===== config.mk =====
export PLATFORM = asap7
export DESIGN_NAME = elevator_dispatcher
export DESIGN_NICKNAME = d
export VERILOG_FILES = /design/src/rtl/elevator_pkg.sv /design/src/rtl/elevator_dispatcher_timer.sv /design/src/rtl/elevator_dispatcher.sv
export SDC_FILE = /design/constraint.sdc
export NUM_CORES = 1
export LEC_CHECK = 0
export BUFFER_PORTS_ARGS = -buffer_cell BUFx2_ASAP7_75t_R
export CAP_MARGIN = 5
export CELL_PAD_IN_SITES_DETAIL_PLACEMENT = 0
export CELL_PAD_IN_SITES_GLOBAL_PLACEMENT = 1
export CORE_ASPECT_RATIO = 0.7
export CORE_MARGIN = 0.75
export CORE_UTILIZATION = 33
export CORNER = TC
export CTS_CLUSTER_DIAMETER = 30
export CTS_CLUSTER_SIZE = 25
export DETAILED_ROUTE_END_ITERATION = 12
export GPL_ROUTABILITY_DRIVEN = 0
export PLACE_DENSITY_LB_ADDON = 0.1
export SYNTH_ARGS = -nofsm -noshare
export SYNTH_HDL_FRONTEND = slang
export SYNTH_HIERARCHICAL = 1
export SYNTH_MINIMUM_KEEP_SIZE = 0
export SYNTH_SLANG_ARGS = --single-unit

===== constraint.sdc =====
# times in ps, capacitances in fF
create_clock -name clk -period 1060 [get_ports clk]
set_input_delay 212 -clock clk [delete_from_list [all_inputs] [get_ports clk]]
set_output_delay 212 -clock clk [all_outputs]
set_load 2 [all_outputs]

===== src/rtl/elevator_pkg.sv =====
// Shared encodings for the elevator dispatcher: FSM states, travel direction and the
// "no floor blocked" marker used on buttons_blocked.
package elevator_pkg;

  typedef enum logic [2:0] {
    IDLE,
    CHECK,
    MOVE_UP,
    MOVE_DOWN,
    DOOR_OPEN
  } state_t;

  typedef enum logic {
    UP   = 1'b0,
    DOWN = 1'b1
  } dir_t;

  localparam logic [3:0] BLOCK_NONE = 4'hF;

  function automatic int maxInt(input int a, input int b);
    return (a > b) ? a : b;
  endfunction

endpackage


===== src/rtl/elevator_dispatcher_timer.sv =====
// elev_timer: loadable down-counter shared by car travel and door dwell.
// done is high whenever the count sits at zero.
module elev_timer #(
  parameter int WIDTH = 6
) (
  input  logic             clk,
  input  logic             reset,
  input  logic             load,
  input  logic [WIDTH-1:0] load_value,
  output logic             done
);

  logic [WIDTH-1:0] count_q;

  always_ff @(posedge clk or posedge reset) begin
    if (reset) begin
      count_q <= '0;
    end else if (load) begin
      count_q <= load_value;
    end else if (count_q != '0) begin
      count_q <= count_q - 1'b1;
    end
  end

  assign done = (count_q == '0);

endmodule


===== src/rtl/elevator_dispatcher.sv =====
// Collective up/down elevator dispatcher: scans latched requests, moves the car, opens the door
// and pulses inactivate bits for served calls. Optional door hold input: ELEVATOR_DOOR_HOLD_EN.
module elevator_dispatcher
  import elevator_pkg::*;
#(
  parameter int BUTTONS_WIDTH = 8,
  parameter int MOVE_CYCLES   = 16,
  parameter int DOOR_CYCLES   = 32
) (
  input  logic                     clk,
  input  logic                     reset,
  input  logic [BUTTONS_WIDTH-1:0] active_in_levels,
  input  logic [BUTTONS_WIDTH-1:0] active_out_up_levels,
  input  logic [BUTTONS_WIDTH-1:0] active_out_down_levels,
`ifdef ELEVATOR_DOOR_HOLD_EN
  input  logic                     door_hold,
`endif
  output logic [BUTTONS_WIDTH-1:0] inactivate_in_levels,
  output logic [BUTTONS_WIDTH-1:0] inactivate_out_up_levels,
  output logic [BUTTONS_WIDTH-1:0] inactivate_out_down_levels,
  output logic [3:0]               buttons_blocked,
  output logic [3:0]               current_floor,
  output logic                     motor_up,
  output logic                     motor_down,
  output logic                     door_open
);

  localparam int TIMER_W = $clog2(maxInt(MOVE_CYCLES, DOOR_CYCLES) + 1);
  localparam logic [TIMER_W-1:0] MOVE_LOAD = TIMER_W'(MOVE_CYCLES - 1);
  localparam logic [TIMER_W-1:0] DOOR_LOAD = TIMER_W'(DOOR_CYCLES - 1);

  state_t                   state_q;
  dir_t                     dir_q;
  logic [3:0]               floor_q;
  logic [3:0]               blocked_q;
  logic                     motorUp_q;
  logic                     motorDown_q;
  logic                     doorOpen_q;
  logic [BUTTONS_WIDTH-1:0] inactIn_q;
  logic [BUTTONS_WIDTH-1:0] inactUp_q;
  logic [BUTTONS_WIDTH-1:0] inactDown_q;

  logic [BUTTONS_WIDTH-1:0] req;
  logic [BUTTONS_WIDTH-1:0] here;
  logic                     above;
  logic                     below;
  logic                     reqHere;
  logic                     furtherInDir;
  logic                     stopHere;
  logic                     serveUp;
  logic                     serveDown;
  logic                     goUp;
  logic                     goDown;
  logic                     holdActive;
  logic                     timerLoad;
  logic [TIMER_W-1:0]       timerValue;
  logic                     timerDone;

  assign req = active_in_levels | active_out_up_levels | active_out_down_levels;

  always_comb begin
    here  = '0;
    above = 1'b0;
    below = 1'b0;
    for (int i = 0; i < BUTTONS_WIDTH; i++) begin
      if (4'(i) == floor_q) here[i] = 1'b1;
      if (4'(i) > floor_q) above = above | req[i];
      if (4'(i) < floor_q) below = below | req[i];
    end
  end

  assign reqHere      = |(req & here);
  assign furtherInDir = (dir_q == UP) ? above : below;
  assign stopHere     = (|(active_in_levels & here))
                      || ((dir_q == UP) && (|(active_out_up_levels & here)))
                      || ((dir_q == DOWN) && (|(active_out_down_levels & here)))
                      || (reqHere && !furtherInDir);

  // A hall call against the current direction is also served when nothing lies further
  // ahead, otherwise a turnaround stop would reopen the door on the same call forever.
  assign serveUp   = (dir_q == UP) || !above || !furtherInDir;
  assign serveDown = (dir_q == DOWN) || !below || !furtherInDir;

  assign goUp   = above && ((dir_q == UP) || !below);
  assign goDown = below && !((dir_q == UP) && above);

`ifdef ELEVATOR_DOOR_HOLD_EN
  assign holdActive = door_hold;
`else
  assign holdActive = 1'b0;
`endif

  assign timerLoad  = (state_q == CHECK) || ((state_q == DOOR_OPEN) && holdActive);
  assign timerValue = ((state_q == CHECK) && !stopHere) ? MOVE_LOAD : DOOR_LOAD;

  elev_timer #(
    .WIDTH(TIMER_W)
  ) u_timer (
    .clk       (clk),
    .reset     (reset),
    .load      (timerLoad),
    .load_value(timerValue),
    .done      (timerDone)
  );

  always_ff @(posedge clk or posedge reset) begin
    if (reset) begin
      state_q     <= IDLE;
      dir_q       <= UP;
      floor_q     <= 4'd0;
      blocked_q   <= BLOCK_NONE;
      motorUp_q   <= 1'b0;
      motorDown_q <= 1'b0;
      doorOpen_q  <= 1'b0;
      inactIn_q   <= '0;
      inactUp_q   <= '0;
      inactDown_q <= '0;
    end else begin
      inactIn_q   <= '0;
      inactUp_q   <= '0;
      inactDown_q <= '0;
      case (state_q)
        IDLE: begin
          if (req != '0) state_q <= CHECK;
        end
        CHECK: begin
          if (stopHere) begin
            state_q     <= DOOR_OPEN;
            doorOpen_q  <= 1'b1;
            blocked_q   <= floor_q;
            inactIn_q   <= active_in_levels & here;
            inactUp_q   <= serveUp ? (active_out_up_levels & here) : '0;
            inactDown_q <= serveDown ? (active_out_down_levels & here) : '0;
          end else if (goUp) begin
            state_q   <= MOVE_UP;
            dir_q     <= UP;
            motorUp_q <= 1'b1;
          end else if (goDown) begin
            state_q     <= MOVE_DOWN;
            dir_q       <= DOWN;
            motorDown_q <= 1'b1;
          end else begin
            state_q <= IDLE;
          end
        end
        MOVE_UP: begin
          if (timerDone) begin
            floor_q   <= floor_q + 4'd1;
            motorUp_q <= 1'b0;
            state_q   <= CHECK;
          end
        end
        MOVE_DOWN: begin
          if (timerDone) begin
            floor_q     <= floor_q - 4'd1;
            motorDown_q <= 1'b0;
            state_q     <= CHECK;
          end
        end
        DOOR_OPEN: begin
          if (timerDone && !holdActive) begin
            doorOpen_q <= 1'b0;
            blocked_q  <= BLOCK_NONE;
            state_q    <= CHECK;
          end
        end
        default: begin
          state_q <= IDLE;
        end
      endcase
    end
  end

  assign inactivate_in_levels       = inactIn_q;
  assign inactivate_out_up_levels   = inactUp_q;
  assign inactivate_out_down_levels = inactDown_q;
  assign buttons_blocked            = blocked_q;
  assign current_floor              = floor_q;
  assign motor_up                   = motorUp_q;
  assign motor_down                 = motorDown_q;
  assign door_open                  = doorOpen_q;

endmodule


=== Yosys cells after proc, flatten, opt, wreduce, memory -nomap -nowiden ===
Index checks and enable logic that the tools add are counted.

* Register bits: 45
* Bits in latches: 0
* Bits in writable memories: 0
* Bits in read-only memories: 0
* Bits of input ports: 26
* Output and inout port bits: 35
* Logic and storage cells: 171
* Memories: 0

* $add $sub $neg: 3
* Multiply operators: 0
* Div/mod/pow operators: 0
* $lt $le $gt $ge: 15
* Equal/unequal tests: 21
* Shift operators: 0
* Mux-type cells: 58
* Bitwise logic cells: 21
* Reductions and logical operators: 42

{| class="wikitable"
|+ Operators with widths
! kind !! count
|-
| two-way mux 8 bit || 8
|-
| bitwise AND 8 bit || 4
|-
| two-way mux 1 bit || 32
|-
| OR reduction 8 bit || 4
|-
| inequality test 2 bit, second input constant || 9
|-
| equality test 3 x 4 -> 1 bit, first input constant || 4
|-
| greater-than comparator 3 x 4 -> 1 bit, first input constant || 4
|-
| < comparator 3 x 4 -> 1 bit, first input constant || 4
|-
| two-way mux 4 bit || 4
|-
| bitwise OR 8 bit || 2
|-
| one-hot mux 4 bit (2 select lines) || 2
|-
| bitwise OR 1 bit || 13
|-
| two-way mux 6 bit || 2
|-
| nonzero test 2 bit || 6
|-
| two-way mux 3 bit || 3
|-
| one-hot mux 3 bit (3 select lines) || 1
|-
| AND reduction 3 bit || 3
|-
| equality test 2 x 4 -> 1 bit, first input constant || 2
|-
| greater-than comparator 2 x 4 -> 1 bit, first input constant || 2
|-
| logical OR 1 bit || 8
|-
| < comparator 1 x 4 -> 1 bit, first input constant || 2
|-
| < comparator 2 x 4 -> 1 bit, first input constant || 2
|-
| nonzero test 8 bit || 1
|-
| logical AND 1 bit || 7
|-
| 22 further kinds || 31
|}

=== Longest topological paths before layout ===
Gate-level depths: netlist of the first run.

* Word-level depth: 25
* Depth in mapped cells: 11
* Mapped depth without buffers: 8

=== By module ===
The synthesis of the first run kept the hierarchy.

{| class="wikitable"
|+ By module, submodules not included
! module !! times used !! cells an instance !! area each (µm²) !! seq. area each (µm²)
|-
| elevator_dispatcher || 1 || 258 || 34.875 || 14.784
|-
| elev_timer || 1 || 36 || 5.468 || 2.274
|}

=== Least setup slack after synthesis of the first run ===
Ideal clock, no wire load.

* Path kind: input to register
* Start point: input active_in_levels[1]
* End point: register inactUp_q[5], in the netlist inactivate_out_up_levels[5]
* Library setup time: 19.9 ps
* Arrival time: 478.7 ps
* Required time: 1040.1 ps
* Path slack: 561.4 ps
* Stages: 8
* Path buffers: 0
* Cells stage by stage: OR3x1 > OR3x1 > AO21x1 > AOI221x1 > AND3x1 > OA31x2 > OA21x2 > AND3x2

* Cells in the longest elaborated chain, start to end: 22
* Elaborated cells on any way between the ends: 45
* Classes of those cells: mux: 18; bitwise: 17; reduce/logical: 10

{| class="wikitable"
|+ RTL lines
! what !! RTL line !! text
|-
| from (decl) || elevator_dispatcher.sv:12 || <nowiki>input logic [BUTTONS_WIDTH-1:0] active_in_levels,</nowiki>
|-
| bitwise OR 8 bit (2 in a row) || elevator_dispatcher.sv:59 || <nowiki>assign req = active_in_levels | active_out_up_levels | active_out_down_levels;</nowiki>
|-
| bitwise OR 1 bit || elevator_dispatcher.sv:68 || <nowiki>if (4'(i) < floor_q) below = below | req[i];</nowiki>
|-
| two-way mux 1 bit || elevator_dispatcher.sv:68 ||
|-
| bitwise OR 1 bit || elevator_dispatcher.sv:68 ||
|-
| two-way mux 1 bit || elevator_dispatcher.sv:68 ||
|-
| bitwise OR 1 bit || elevator_dispatcher.sv:68 ||
|-
| two-way mux 1 bit || elevator_dispatcher.sv:68 ||
|-
| bitwise OR 1 bit || elevator_dispatcher.sv:68 ||
|-
| (+5 left out) || n/a ||
|-
| bitwise OR 1 bit || elevator_dispatcher.sv:68 ||
|-
| two-way mux 1 bit || elevator_dispatcher.sv:68 ||
|-
| two-way mux 1 bit || elevator_dispatcher.sv:73 || <nowiki>assign furtherInDir = (dir_q == UP) ? above : below;</nowiki>
|-
| zero test 1 bit || elevator_dispatcher.sv:77, elevator_dispatcher.sv:81 ||
|-
| logical OR 1 bit or logical AND 1 bit (tied branches) || elevator_dispatcher.sv:81, elevator_dispatcher.sv:77 ||
|-
| two-way mux 8 bit or logical OR 1 bit (tied branches) || elevator_dispatcher.sv:132, elevator_dispatcher.sv:77 ||
|-
| two-way mux 8 bit * || elevator_dispatcher.sv:127 || <nowiki>if (stopHere) begin</nowiki>
|-
| two-way mux 8 bit * || elevator_dispatcher.sv:122 || <nowiki>case (state_q)</nowiki>
|-
| to (signal assigned) || elevator_dispatcher.sv:132 || <nowiki>inactUp_q <= serveUp ? (active_out_up_levels & here) : '0;</nowiki>
|-
| to (decl) || elevator_dispatcher.sv:40 || <nowiki>logic [BUTTONS_WIDTH-1:0] inactUp_q;</nowiki>
|}

Mark *: on every way between the ends. The rest lies on a longest branch, timed or not.
A chain may end at the register's enable or synchronous reset.

=== Worst setup path in the final report of the first run ===
* Start point: input active_out_up_levels[5]
* End point: register inactUp_q[6], in the netlist inactivate_out_up_levels[6]

* Cells in the longest elaborated chain, start to end: 14
* Elaborated cells on any way between the ends: 31
* Classes of those cells: mux: 10; bitwise: 10; reduce/logical: 11

{| class="wikitable"
|+ RTL lines
! what !! RTL line !! text
|-
| from (decl) || elevator_dispatcher.sv:13 || <nowiki>input logic [BUTTONS_WIDTH-1:0] active_out_up_levels,</nowiki>
|-
| bitwise OR 8 bit (2 in a row) || elevator_dispatcher.sv:59 ||
|-
| bitwise OR 1 bit (on tied branches) || elevator_dispatcher.sv:67, elevator_dispatcher.sv:68 ||
|-
| two-way mux 1 bit (on tied branches) || elevator_dispatcher.sv:67, elevator_dispatcher.sv:68 ||
|-
| bitwise OR 1 bit (on tied branches) || elevator_dispatcher.sv:67, elevator_dispatcher.sv:68 ||
|-
| two-way mux 1 bit (on tied branches) || elevator_dispatcher.sv:67, elevator_dispatcher.sv:68 ||
|-
| bitwise OR 1 bit (on tied branches) || elevator_dispatcher.sv:67, elevator_dispatcher.sv:68 ||
|-
| two-way mux 1 bit (on tied branches) || elevator_dispatcher.sv:67, elevator_dispatcher.sv:68 ||
|-
| two-way mux 1 bit or zero test 1 bit (tied branches) || elevator_dispatcher.sv:73, elevator_dispatcher.sv:81 ||
|-
| zero test 1 bit or logical OR 1 bit (tied branches) || elevator_dispatcher.sv:77, elevator_dispatcher.sv:81 ||
|-
| logical OR 1 bit or logical AND 1 bit (tied branches) || elevator_dispatcher.sv:81, elevator_dispatcher.sv:77 ||
|-
| two-way mux 8 bit or logical OR 1 bit (tied branches) || elevator_dispatcher.sv:132, elevator_dispatcher.sv:77 ||
|-
| two-way mux 8 bit * || elevator_dispatcher.sv:127 ||
|-
| two-way mux 8 bit * || elevator_dispatcher.sv:122 ||
|}

Marks and branches as above.

==> reports/summary.txt, run 1 <==
Status - finished, final reports clean
GRT Residual Overflow - 0
CP max FO - 16
CP max stage delay - 58 ps
Highest-delay cell along the critical path - OA31x2
Worst path bufs/invs - 1
R2R Setup Slk - 583 ps
Slew Limit Fails - 0
M4 routed WL - 86 um
Fin Setup TNS - 0 ps
Fmax - 1970 MHz
CTS Buf Count - 5
Ratio of cells with drive above 1 in the final layout - 34.7%
Adder-cell share of the synthesized area - 0%
Synth Cell Area - 40.3 um2
Vias in the first global route - 2917
Vias - 3114
Detailed-routing wirelength on M2 - 433 um
DRT antenna net count - 0
Tcrit/Tclk final - 47.8%
Setup Skew - 3.83 ps
Synth Register Bits - 45
Core area - 121 um2
Dpl hpwl - 705 um
Sequential cell area - 17.1 um2
Main combinational cell family by area after synthesis - simple AND/OR/NAND/NOR gates
Synth Flop Type - DFFASRHQNx1
Row cnt - 34
Port bufs - 60
Count of cells resized by post-cts repair - 0
Async SR Flop Fraction - 100%
CP cell instances - BUFx2, OR3x1, OR2x2, AO22x1, AOI221x1, AND3x1, OA31x2, OA21x2, AND3x2
# diodes - 0
Setup crit start kind - primary input
Crit path kind - in2reg
DR DRC count - 0
Maxcap violations - 0
Post-synthesis simple-gate area fraction - 27.1%
Critical path capture point type - flop
First-pass DRT Iterations - 3
RSZ-0062 raised after global routing - false
Chip width - 14.7 um
Vias per cell - 6.68
Drt total wl - 941 um
First-pass GRT wire length - 1.50 mm
Critical Path AT - 548 ps
Postcts setup bufs - 0
Clk sink count - 45
Synthesis Warnings - 33
CTS tree - built
Tot GR Track Use - 7.64%
Rel. slew slack - 49.3%
Hold WC Path Type - reg2reg
Multi-input gate area - 19.2 um2
Worst-Margin Slew - 162 ps
Die height - 10.8 um
Clock slew at reported path FFs - 26 ps
VDD IR max - 0.974 mV
Initial Util - 33.4%
Mapped Cells - 294
Min Tclk post-route - 507 ps
XOR/XNOR share of the synthesized area - 2.78%
Per-cell routed wire length - 2.02 um
LEAKAGE - 34.7 nW
Area after DPL - 47.2 um2
Seq/Total Area, Yosys - 42.3%
DRT iter0 DRCs - 46
Largest net degree at the start of global routing - 40
Final instance area - 48.0 um2
Clock H-tree levels - 2
Die area - 158 um2
Mean Syn Cell Area - 0.137 um2
Root Driver - BUFx4
Critical Path RT - 1101 ps
Setup-failing EPs final - 0
Nets@finish - 423
Skew-Pair Late Insertion Delay - 58 ps
CTS max path bufs - 2
M3 WL - 390 um
Fill cell count - 658
Compound-Gate Fraction of Synth Area - 17.8%
Count of hold-fix buffers inserted at cts - 0
I/O pins - 61
Area growth syn-to-layout - 19.0%
Delay-heaviest family, CP - compound AO/OA/AOI/OAI gates
Unique masters post-synth - 44
Final Hold Violating Endpoints - 0
Power density cells - 4560 nW/um2
per-layer routing:
| layer | global-route usage (%) | share of wire [%] | up-vias |
|---|---|---|---|
| M5 | 2.11 | 3.2 | 0 |
| M3 | 13.3 | 41 | 188 |
| M4 | 2.24 | 9.1 | 38 |
| M2 | 20.0 | 46 | 1728 |
| M6 | 0 | 0 | 0 |
| M7 | 0 | 0 | - |
| M1 | - | - | 1160 |
worst paths after layout:
kind / endpoint / from / cells after the start
setup / recovery: inactivate_out_up_levels[6]$_DFF_PP0_ / active_out_up_levels[5] / 9
hold / removal: buttons_blocked[3]$_DFFE_PP1P_ / buttons_blocked[3]$_DFFE_PP1P_ / 1
setup reg to reg: inactivate_out_up_levels[6]$_DFF_PP0_ / current_floor[1]$_DFFE_PP0P_ / 8
hold reg to reg: buttons_blocked[3]$_DFFE_PP1P_ / buttons_blocked[3]$_DFFE_PP1P_ / 1
max in group asynchronous: buttons_blocked[2]$_DFFE_PP1P_ / reset / 3
min in group asynchronous: u_timer/count_q[2]$_DFFE_PP0P_ / reset / 2
worst register-to-register path: cells and delay by family (launching register included):
family          cells  stage delay, ps
simple gates        3             119
buf+inv             1              54
compound gates      4             169
flops               1             119
registers in the layout, summed over array words and instances, names as in the netlist, 3 cells and up:
| signal | count |
|---|---|
| buttons_blocked | 4 |
| u_timer/count_q | 6 |
| state_q | 3 |
| inactivate_out_down_levels | 8 |
| current_floor | 4 |
| inactivate_in_levels | 8 |
| inactivate_out_up_levels | 8 |
placed cells by master (no fill, tap or decap), types with 3 or more instances in the layout:
| master | synthesis | final |
|---|---|---|
| AND2x2 | 18 | 18 |
| AND3x1 | 28 | 28 |
| AND3x2 | 12 | 12 |
| AND4x1 | 4 | 4 |
| AND4x2 | 3 | 3 |
| AO21x1 | 22 | 22 |
| AO22x1 | 3 | 3 |
| AO32x1 | 5 | 5 |
| AOI211x1 | 3 | 3 |
| AOI21x1 | 5 | 5 |
| BUFx2 | 2 | 61 |
| BUFx4 | 0 | 5 |
| DFFASRHQNx1 | 45 | 45 |
| INVx1 | 44 | 44 |
| INVx2 | 3 | 3 |
| NAND2x1 | 13 | 13 |
| NOR2x1 | 3 | 3 |
| OA21x2 | 10 | 10 |
| OR2x2 | 3 | 3 |
| OR3x1 | 18 | 18 |
| OR4x1 | 8 | 8 |
| TIEHIx1 | 2 | 49 |
| XNOR2x2 | 6 | 6 |
report_power, final:
| part | switching, mW | internal, mW | leakage [nW] |
|---|---|---|---|
| clock network | 0.0168 | 0.0105 | 0.870 |
| logic | 0.0615 | 0.0553 | 26.6 |
| registers | 0.0207 | 0.0541 | 7.25 |
cells by family after synthesis:
logic type / after synthesis
simple gates: 116
compound gates: 62
buf+inv: 61
flops: 45
xor+xnor: 7
other cells: 3
stage by stage:
step           cells  power [mW]  hold slack, ps  utilization, %  worst slack [ps]
2_1_floorplan    341       0.184            56.2               -               561
3_3_place_gp     458       0.193            59.4            39.1               497
3_5_place_dp     458       0.192            59.4            39.1               494
4_1_cts          466       0.220            58.5            39.7               556
5_1_grt          466       0.229            62.9            39.7               544
6_report         466       0.219            58.5            39.7               553
area by class of cell:
type                       instances  share of cell area (%)
clock inverter                     2                   0.365
tap                               68                    4.13
clock buffer                       6                    1.22
tie                               50                    4.56
sequential                        45                    35.5
multi-input combinational        185                    40.1
inverter                          49                    4.83
timing repair buffer              61                    9.30
cell usage after synthesis, drive strengths merged (4+ instances only):
cell	number	area share [%]
AND2	20	4.6
AND3	40	9.1
AND4	7	1.9
AO21	22	4.8
AO32	5	1.4
AOI21	5	1.4
BUF	12	4.0
DFFASRHQN	45	42
INV	49	5.7
NAND2	14	3.2
NOR2	4	1.0
OA21	10	2.5
OR2	4	1.1
OR3	18	3.9
OR4	8	2.0
XNOR2	6	2.4
No activity file was read; power rests on OpenSTA's default activity.
==> run 2, diff against run 1 <==
- clock period: 1060 -> 500 ps (I/O delays scaled with it)
==> run 2 against run 1 <==
  * Flip-flop and latch count did not move
  * Clock skew is 0.50 ps lower
  * Largest power group unchanged
  * Final area rose by 0.97%
  * Die area is the same
  * Critical path depth is 1 lower
  * Hold slack got worse by 10 ps
  * Register-to-register slack worse by 520 ps
  * Sequential share of layout area decreased by 0.34 points
  * Routed wire length grew 1.5%
  * First-iteration DRC count up 28%
  * Combinational power rose by 120%
  * Via count decreased by 1.1%
  * Critical endpoint is now inactivate_out_up_levels[1]$_DFF_PP0_
==> reports/summary.txt, run 2 (same netlist as run 1, synthesis figures left out) <==
Chip width - 14.7 um (unchanged)
DRT iter0 DRCs - 59 (+28%)
Die area - 158 um2 (unchanged)
Worst path bufs/invs - 1 (unchanged)
Clock slew at reported path FFs - 26 ps (about the same)
Dpl hpwl - 730 um (+3.5%)
Core Util, Final - 40.1% (+0.39 points)
Post-route setup slack - 64.5 ps (-489 ps)
VDD IR max - 1.90 mV (+96%)
Clk sink count - 45 (unchanged)
Skew-Pair Late Insertion Delay - 58 ps (about the same)
DRT antenna net count - 0 (unchanged)
GRT Residual Overflow - 0 (unchanged)
CP max stage delay - 105 ps (+47 ps)
Count of hold-fix buffers inserted at cts - 0 (unchanged)
Logic gate share of total power - 54.4% (+1.0 points)
Crit path kind - reg2reg
Postcts setup bufs - 0 (unchanged)
Largest net degree at the start of global routing - 40 (unchanged)
Nets@finish - 428 (+1.2%)
I/O pins - 61 (unchanged)
Critical Path RT - 541 ps (-559 ps)
CTS tree - built
DR DRC count - 0 (unchanged)
CTS Buf Count - 5 (unchanged)
Per-cell routed wire length - 2.03 um (+0.62%)
Area after DPL - 47.7 um2 (+0.93%)
# diodes - 0 (unchanged)
Clock H-tree levels - 2 (unchanged)
Reg2reg path depth - 8 (unchanged)
Fmax - 2300 MHz
Final hold slack - 48.1 ps (-10.5 ps)
Ratio of cells with drive above 1 in the final layout - 35.3% (+0.65 points)
CP cell instances - INVx3, AND4x1, OR3x1, AO21x1, AND4x1, OA31x2, OA21x2, AND3x2
Vias - 3081 (-1.1%)
CP max FO - 16 (unchanged)
Finished Layout Cells - 470 (+0.86%)
RSZ-0062 raised after global routing - false
Tot GR Track Use - 7.64% (about the same)
RR Endpoint - inactivate_out_up_levels[1]$_DFF_PP0_
Slew Limit Fails - 0 (unchanged)
Clock share of power - 13.1% (+0.6 points)
Sw Ratio - 44.2% (-1.0 points)
Critical Path AT - 477 ps (-71 ps)
Root Driver - BUFx4
Port bufs - 60 (unchanged)
Power density cells - 9770 nW/um2 (+110%)
Final Hold Violating Endpoints - 0 (unchanged)
Most frequent cells in the layout - 60 x BUFx2, 49 x TIEHIx1, 45 x DFFASRHQNx1, 44 x INVx1, 28 x AND3x1
R2R Setup Slk - 65 ps (-519 ps)
Area growth syn-to-layout - 20.1%
Power Internal - 0.264 mW (+120%)
Setup crit start kind - flop
Setup Skew - 3.33 ps (-0.498 ps)
Final instance area - 48.5 um2 (+0.97%)
Drt total wl - 955 um (+1.5%)
Highest-delay cell along the critical path - DFFASRHQNx1
Vias per cell - 6.56 (-1.9%)
Core area - 121 um2 (unchanged)
Die height - 10.8 um (unchanged)
Initial Util - 33.4% (unchanged)
Pwr Total - 0.473 mW (+120%)
Worst flop-to-flop path startpoint - current_floor[2]$_DFFE_PP0P_
NetSw - 0.209 mW (+110%)
Cell mode on critical path - AND4x1
Flop pwr share - 32.5% (-1.7 points)
Status - finished, final reports clean
CTS max path bufs - 2 (unchanged)
Count of cells resized by post-cts repair - 0 (unchanged)
Worst Setup SP - current_floor[2]$_DFFE_PP0P_
Commonest non-fill, non-tap cell in the layout - BUFx2
Pre-CTS setup slack - 61.6 ps (-433 ps)
Inst Count DP - 463 (+1.1%)
Fin Setup TNS - 0 ps (unchanged)
First-pass DRT Iterations - 2 (-1)
Setup-failing EPs final - 0 (unchanged)
Critical path capture point type - flop
Rel. slew slack - 58.2% (+9.0 points)
First-pass GRT wire length - 1.48 mm (-1.0%)
Row cnt - 34 (unchanged)
Maxcap violations - 0 (unchanged)
Vias in the first global route - 2803 (-3.9%)
Delay-heaviest family, CP - simple AND/OR/NAND/NOR gates
Hold WC Path Type - in2async
Tcrit/Tclk final - 87.1%
Min Tclk post-route - 435 ps
Worst-Margin Slew - 134 ps (-28.8 ps)
LEAKAGE - 35.5 nW (+2.3%)
## run 2: cell count changes in the layout (fill, tap and decap cells not counted), sizes merged
cell / delta
BUF: +5
INV: -1
## run 2: how the worst max path moves through the flow
| stage | end | slack [ps] | depth (start not counted) |
|---|---|---|---|
| global route | inactivate_out_up_levels[6]$_DFF_PP0_ | 52 | 8 |
| finish | inactivate_out_up_levels[1]$_DFF_PP0_ | 65 | 8 |
| global placement | inactivate_out_up_levels[5]$_DFF_PP0_ | 62 | 9 |
| floorplan | inactivate_out_up_levels[5]$_DFF_PP0_ | 113 | 8 |
| CTS | inactivate_out_down_levels[5]$_DFF_PP0_ | 68 | 8 |
| detailed placement | inactivate_out_down_levels[4]$_DFF_PP0_ | 62 | 9 |
## run 2: layout make-up
type	count	area [um2]
inverter	49	2.32
multi-input combinational	185	19.2
fill	648	72.5
tie	50	2.19
timing repair buffer	66	4.90
tap	68	1.98
clock buffer	6	0.714
sequential	45	17.1
clock inverter	1	0.0729
## run 2: power groups by stage
stage	combinational (mW)	sequential, mW	clock, mW
detailed placement	0.257	0.157	0
floorplan	0.251	0.138	0
global route	0.272	0.157	0.0671
CTS	0.258	0.154	0.0637
global placement	0.257	0.157	0
finish	0.257	0.154	0.0621
## run 2: per-layer routing
layer  track usage (%)  vias to the layer above  routed length (um)
M1                   -                     1169                   -
M2                19.8                     1681                 449
M3                12.9                      191                 388
M4                2.52                       40                  84
M5                2.44                        0                  32
M6                   0                        0                   0
M7                   0                        -                   0
==> run 3, diff against run 2 <==
- ABC_AREA: default -> 1
- PLACE_DENSITY_LB_ADDON: 0.1 -> 0.08
- TNS_END_PERCENT: default -> 100
==> run 3 against run 2 <==
  * Global-route usage down 0.29 points
  * Routed wire length up 15%
  * Non-clock buffer count down 3
  * Power down 6.9%
  * Synthesized cell count up 32%
  * Maximum frequency up 0.96%
  * Count of clock-buffer cells in the layout up 1
  * Critical path type unchanged
  * Utilization down 0.55 points
==> reports/summary.txt, run 3 <==
Crit path kind - reg2reg
Highest-delay cell along the critical path - DFFASRHQNx1
Row cnt - 37 (+8.8%)
Die height - 11.7 um (+8.4%)
Min Tclk post-route - 431 ps (-4.12 ps)
Clk sink count - 45 (unchanged)
Power density cells - 7710 nW/um2 (-21%)
Clock slew at reported path FFs - 28 ps (+2 ps)
GRT Residual Overflow - 0 (unchanged)
Nets@finish - 520 (+21%)
CP max FO - 10 (-6)
Ratio of cells with drive above 1 in the final layout - 22.4% (-13 points)
# diodes - 0 (unchanged)
Inst Count DP - 561 (+21%)
Delay-heaviest family, CP - simple AND/OR/NAND/NOR gates
Initial Util - 33.6% (+0.29 points)
Fin Setup TNS - 0 ps (unchanged)
Core area - 145 um2 (+20%)
Per-cell routed wire length - 1.93 um (-5.1%)
Vias per cell - 5.98 (-8.8%)
Commonest non-fill, non-tap cell in the layout - INVx1
Setup-failing EPs final - 0 (unchanged)
LEAKAGE - 41.3 nW (+16%)
Finished Layout Cells - 569 (+21%)
Critical Path RT - 542 ps (about the same)
Worst-Margin Slew - 180 ps (+46.4 ps)
Status - finished, final reports clean
Critical Path AT - 474 ps (-3 ps)
First-pass DRT Iterations - 2 (unchanged)
Async SR Flop Fraction - 100% (unchanged)
Port bufs - 60 (unchanged)
Mean Syn Cell Area - 0.126 um2 (-8.4%)
Fill cell count - 796 (+23%)
Rel. slew slack - 43.7% (-15 points)
Fmax - 2320 MHz (+0.96%)
Maxcap violations - 0 (unchanged)
DR DRC count - 0 (unchanged)
Count of cells resized by post-cts repair - 0 (unchanged)
CP max stage delay - 104 ps (about the same)
Dpl hpwl - 930 um (+27%)
Postcts setup bufs - 0 (unchanged)
Synth Register Bits - 45 (unchanged)
Most frequent cells in the layout - 73 x INVx1, 61 x BUFx2, 59 x NOR2x1, 49 x TIEHIx1, 48 x NAND2x1
Pwr Total - 0.441 mW (-6.9%)
Skew-Pair Late Insertion Delay - 60 ps (+2 ps)
Setup Skew - 4.58 ps (+1.25 ps)
Area growth syn-to-layout - 17.5%
Detailed-routing wirelength on M2 - 560 um (+25%)
Die area - 187 um2 (+18%)
Yosys top cell by area - DFFASRHQNx1
Largest net degree at the start of global routing - 22 (-45%)
Synth Cell Area - 48.6 um2 (+21%)
DRT antenna net count - 0 (unchanged)
Tcrit/Tclk final - 86.3% (-0.82 points)
CP cell instances - NAND2x2, NOR2x1, OAI21x1, OAI21x1, NAND2x2, NOR2x2, OAI21x1, NOR2x1, OAI21x1, BUFx3, NOR2x1, AOI21x1
CTS max path bufs - 2 (unchanged)
Sequential cell area - 17.1 um2 (unchanged)
Drt total wl - 1.10 mm (+15%)
Synthesis Warnings - 33 (unchanged)
CTS tree - built
Final hold slack - 47.0 ps (-1.08 ps)
First-pass GRT wire length - 1.69 mm (+14%)
DRT iter0 DRCs - 41 (-31%)
I/O pins - 61 (unchanged)
Synth Flop Type - DFFASRHQNx1
RSZ-0062 raised after global routing - false
Final Hold Violating Endpoints - 0 (unchanged)
Multi-input gate area - 26.4 um2 (+38%)
Commonest cells in the netlist - 73 x INVx1, 59 x NOR2x1, 48 x NAND2x1
Seq/Total Area, Yosys - 35.1% (-7.2 points)
Mapped Cells - 387 (+32%)
M4 routed WL - 80 um (-4.8%)
Yosys top cell area share - 35.1% (-7.2 points)
Vias in the first global route - 3124 (+11%)
M3 WL - 432 um (+11%)
Worst path bufs/invs - 1 (unchanged)
Clock H-tree levels - 2 (unchanged)
Cell mode on critical path - OAI21x1
Chip width - 16.0 um (+8.8%)
VDD IR max - 1.85 mV (-3.0%)
Vias - 3403 (+10%)
Critical path capture point type - flop
Setup crit start kind - flop
Area contributors post-synth - DFFASRHQNx1 35%, NOR2x1 11%, NAND2x1 8.6%
Unique masters post-synth - 31 (-30%)
Slew Limit Fails - 0 (unchanged)
Root Driver - BUFx4
Hold WC Path Type - in2async
Tot GR Track Use - 7.35% (-0.29 points)
CTS Buf Count - 5 (unchanged)
Most common cell in the synthesized netlist - INVx1
Count of hold-fix buffers inserted at cts - 0 (unchanged)
==> run 3: changes by cell type in the layout (fill, tap and decap cells not counted), sizes merged, moves of 15 or more <==
cell   delta
AND3     -16
AO21     -16
INV      +32
NAND2    +42
NOR2     +59
NOR3     +16
OAI21    +22
OR3      -15
==> run 3: cells by family (layout without fill, tap and decap cells) <==
| kind of cell | count (synthesis) | count (layout) | share of synthesized area (%) |
|---|---|---|---|
| AND/OR/NAND/NOR | 187 | 187 | 39.6 |
| XOR/XNOR | 2 | 2 | 0.659 |
| other | 3 | 50 | 0.270 |
| AO/OA/AOI/OAI | 59 | 59 | 14.1 |
| flip-flops | 45 | 45 | 35.1 |
| buffers and inverters | 91 | 152 | 10.3 |
==> run 3: worst reg2reg max path, stage by stage (launching register included) <==
cell and delay [ps]:
DFFASRHQNx1 104, NAND2x2 65, NOR2x1 37, OAI21x1 17, OAI21x1 18, NAND2x2 19
NOR2x2 20, OAI21x1 17, NOR2x1 20, OAI21x1 21, BUFx3 39, NOR2x1 23
AOI21x1 15
==> run 3: path summary, 6_finish.rpt <==
check / from / slack, ps / depth (start not counted) / endpoint
setup reg to reg: current_floor[3]$_DFFE_PP0P_ / 69 / 12 / buttons_blocked[1]$_DFFE_PP1P_
setup / recovery: current_floor[3]$_DFFE_PP0P_ / 69 / 12 / buttons_blocked[1]$_DFFE_PP1P_
min in group clk: buttons_blocked[2]$_DFFE_PP1P_ / 57 / 1 / buttons_blocked[2]$_DFFE_PP1P_
hold reg to reg: buttons_blocked[2]$_DFFE_PP1P_ / 57 / 1 / buttons_blocked[2]$_DFFE_PP1P_
hold / removal: reset / 47 / 2 / u_timer/count_q[5]$_DFFE_PP0P_
max in group asynchronous: reset / 307 / 3 / inactivate_out_up_levels[3]$_DFF_PP0_
==> run 3: final cells by class <==
cell class                 count  area share, %
clock buffer                   7           1.33
clock inverter                 1          0.128
inverter                      81           6.69
multi-input combinational    248           46.3
sequential                    45           29.9
tap                           74           3.78
tie                           50           3.83
timing repair buffer          63           8.11
==> run 3: metrics by stage <==
| stage | util (%) | worst slack, ps | area (um2) |
|---|---|---|---|
| floorplan | - | 150 | 50.7 |
| global route | 39.5 | 50.9 | 57.1 |
| CTS | 39.5 | 67.8 | 57.1 |
| finish | 39.5 | 68.6 | 57.1 |
| global placement | 38.9 | 69.3 | 56.3 |
| detailed placement | 38.9 | 62.9 | 56.3 |
==> run 3: power breakdown <==
part           switching (mW)  internal (mW)
registers              0.0275          0.106
logic                   0.161         0.0847
clock network          0.0341         0.0276
==> run 3: routing by layer <==
layer	up-vias	share of wire [%]	GRT usage, %
M1	1355	-	-
M2	1875	51	20.4
M3	141	39	11.8
M4	32	7.3	2.40
M5	0	2.2	1.59
M6	0	0	0
M7	-	0	0
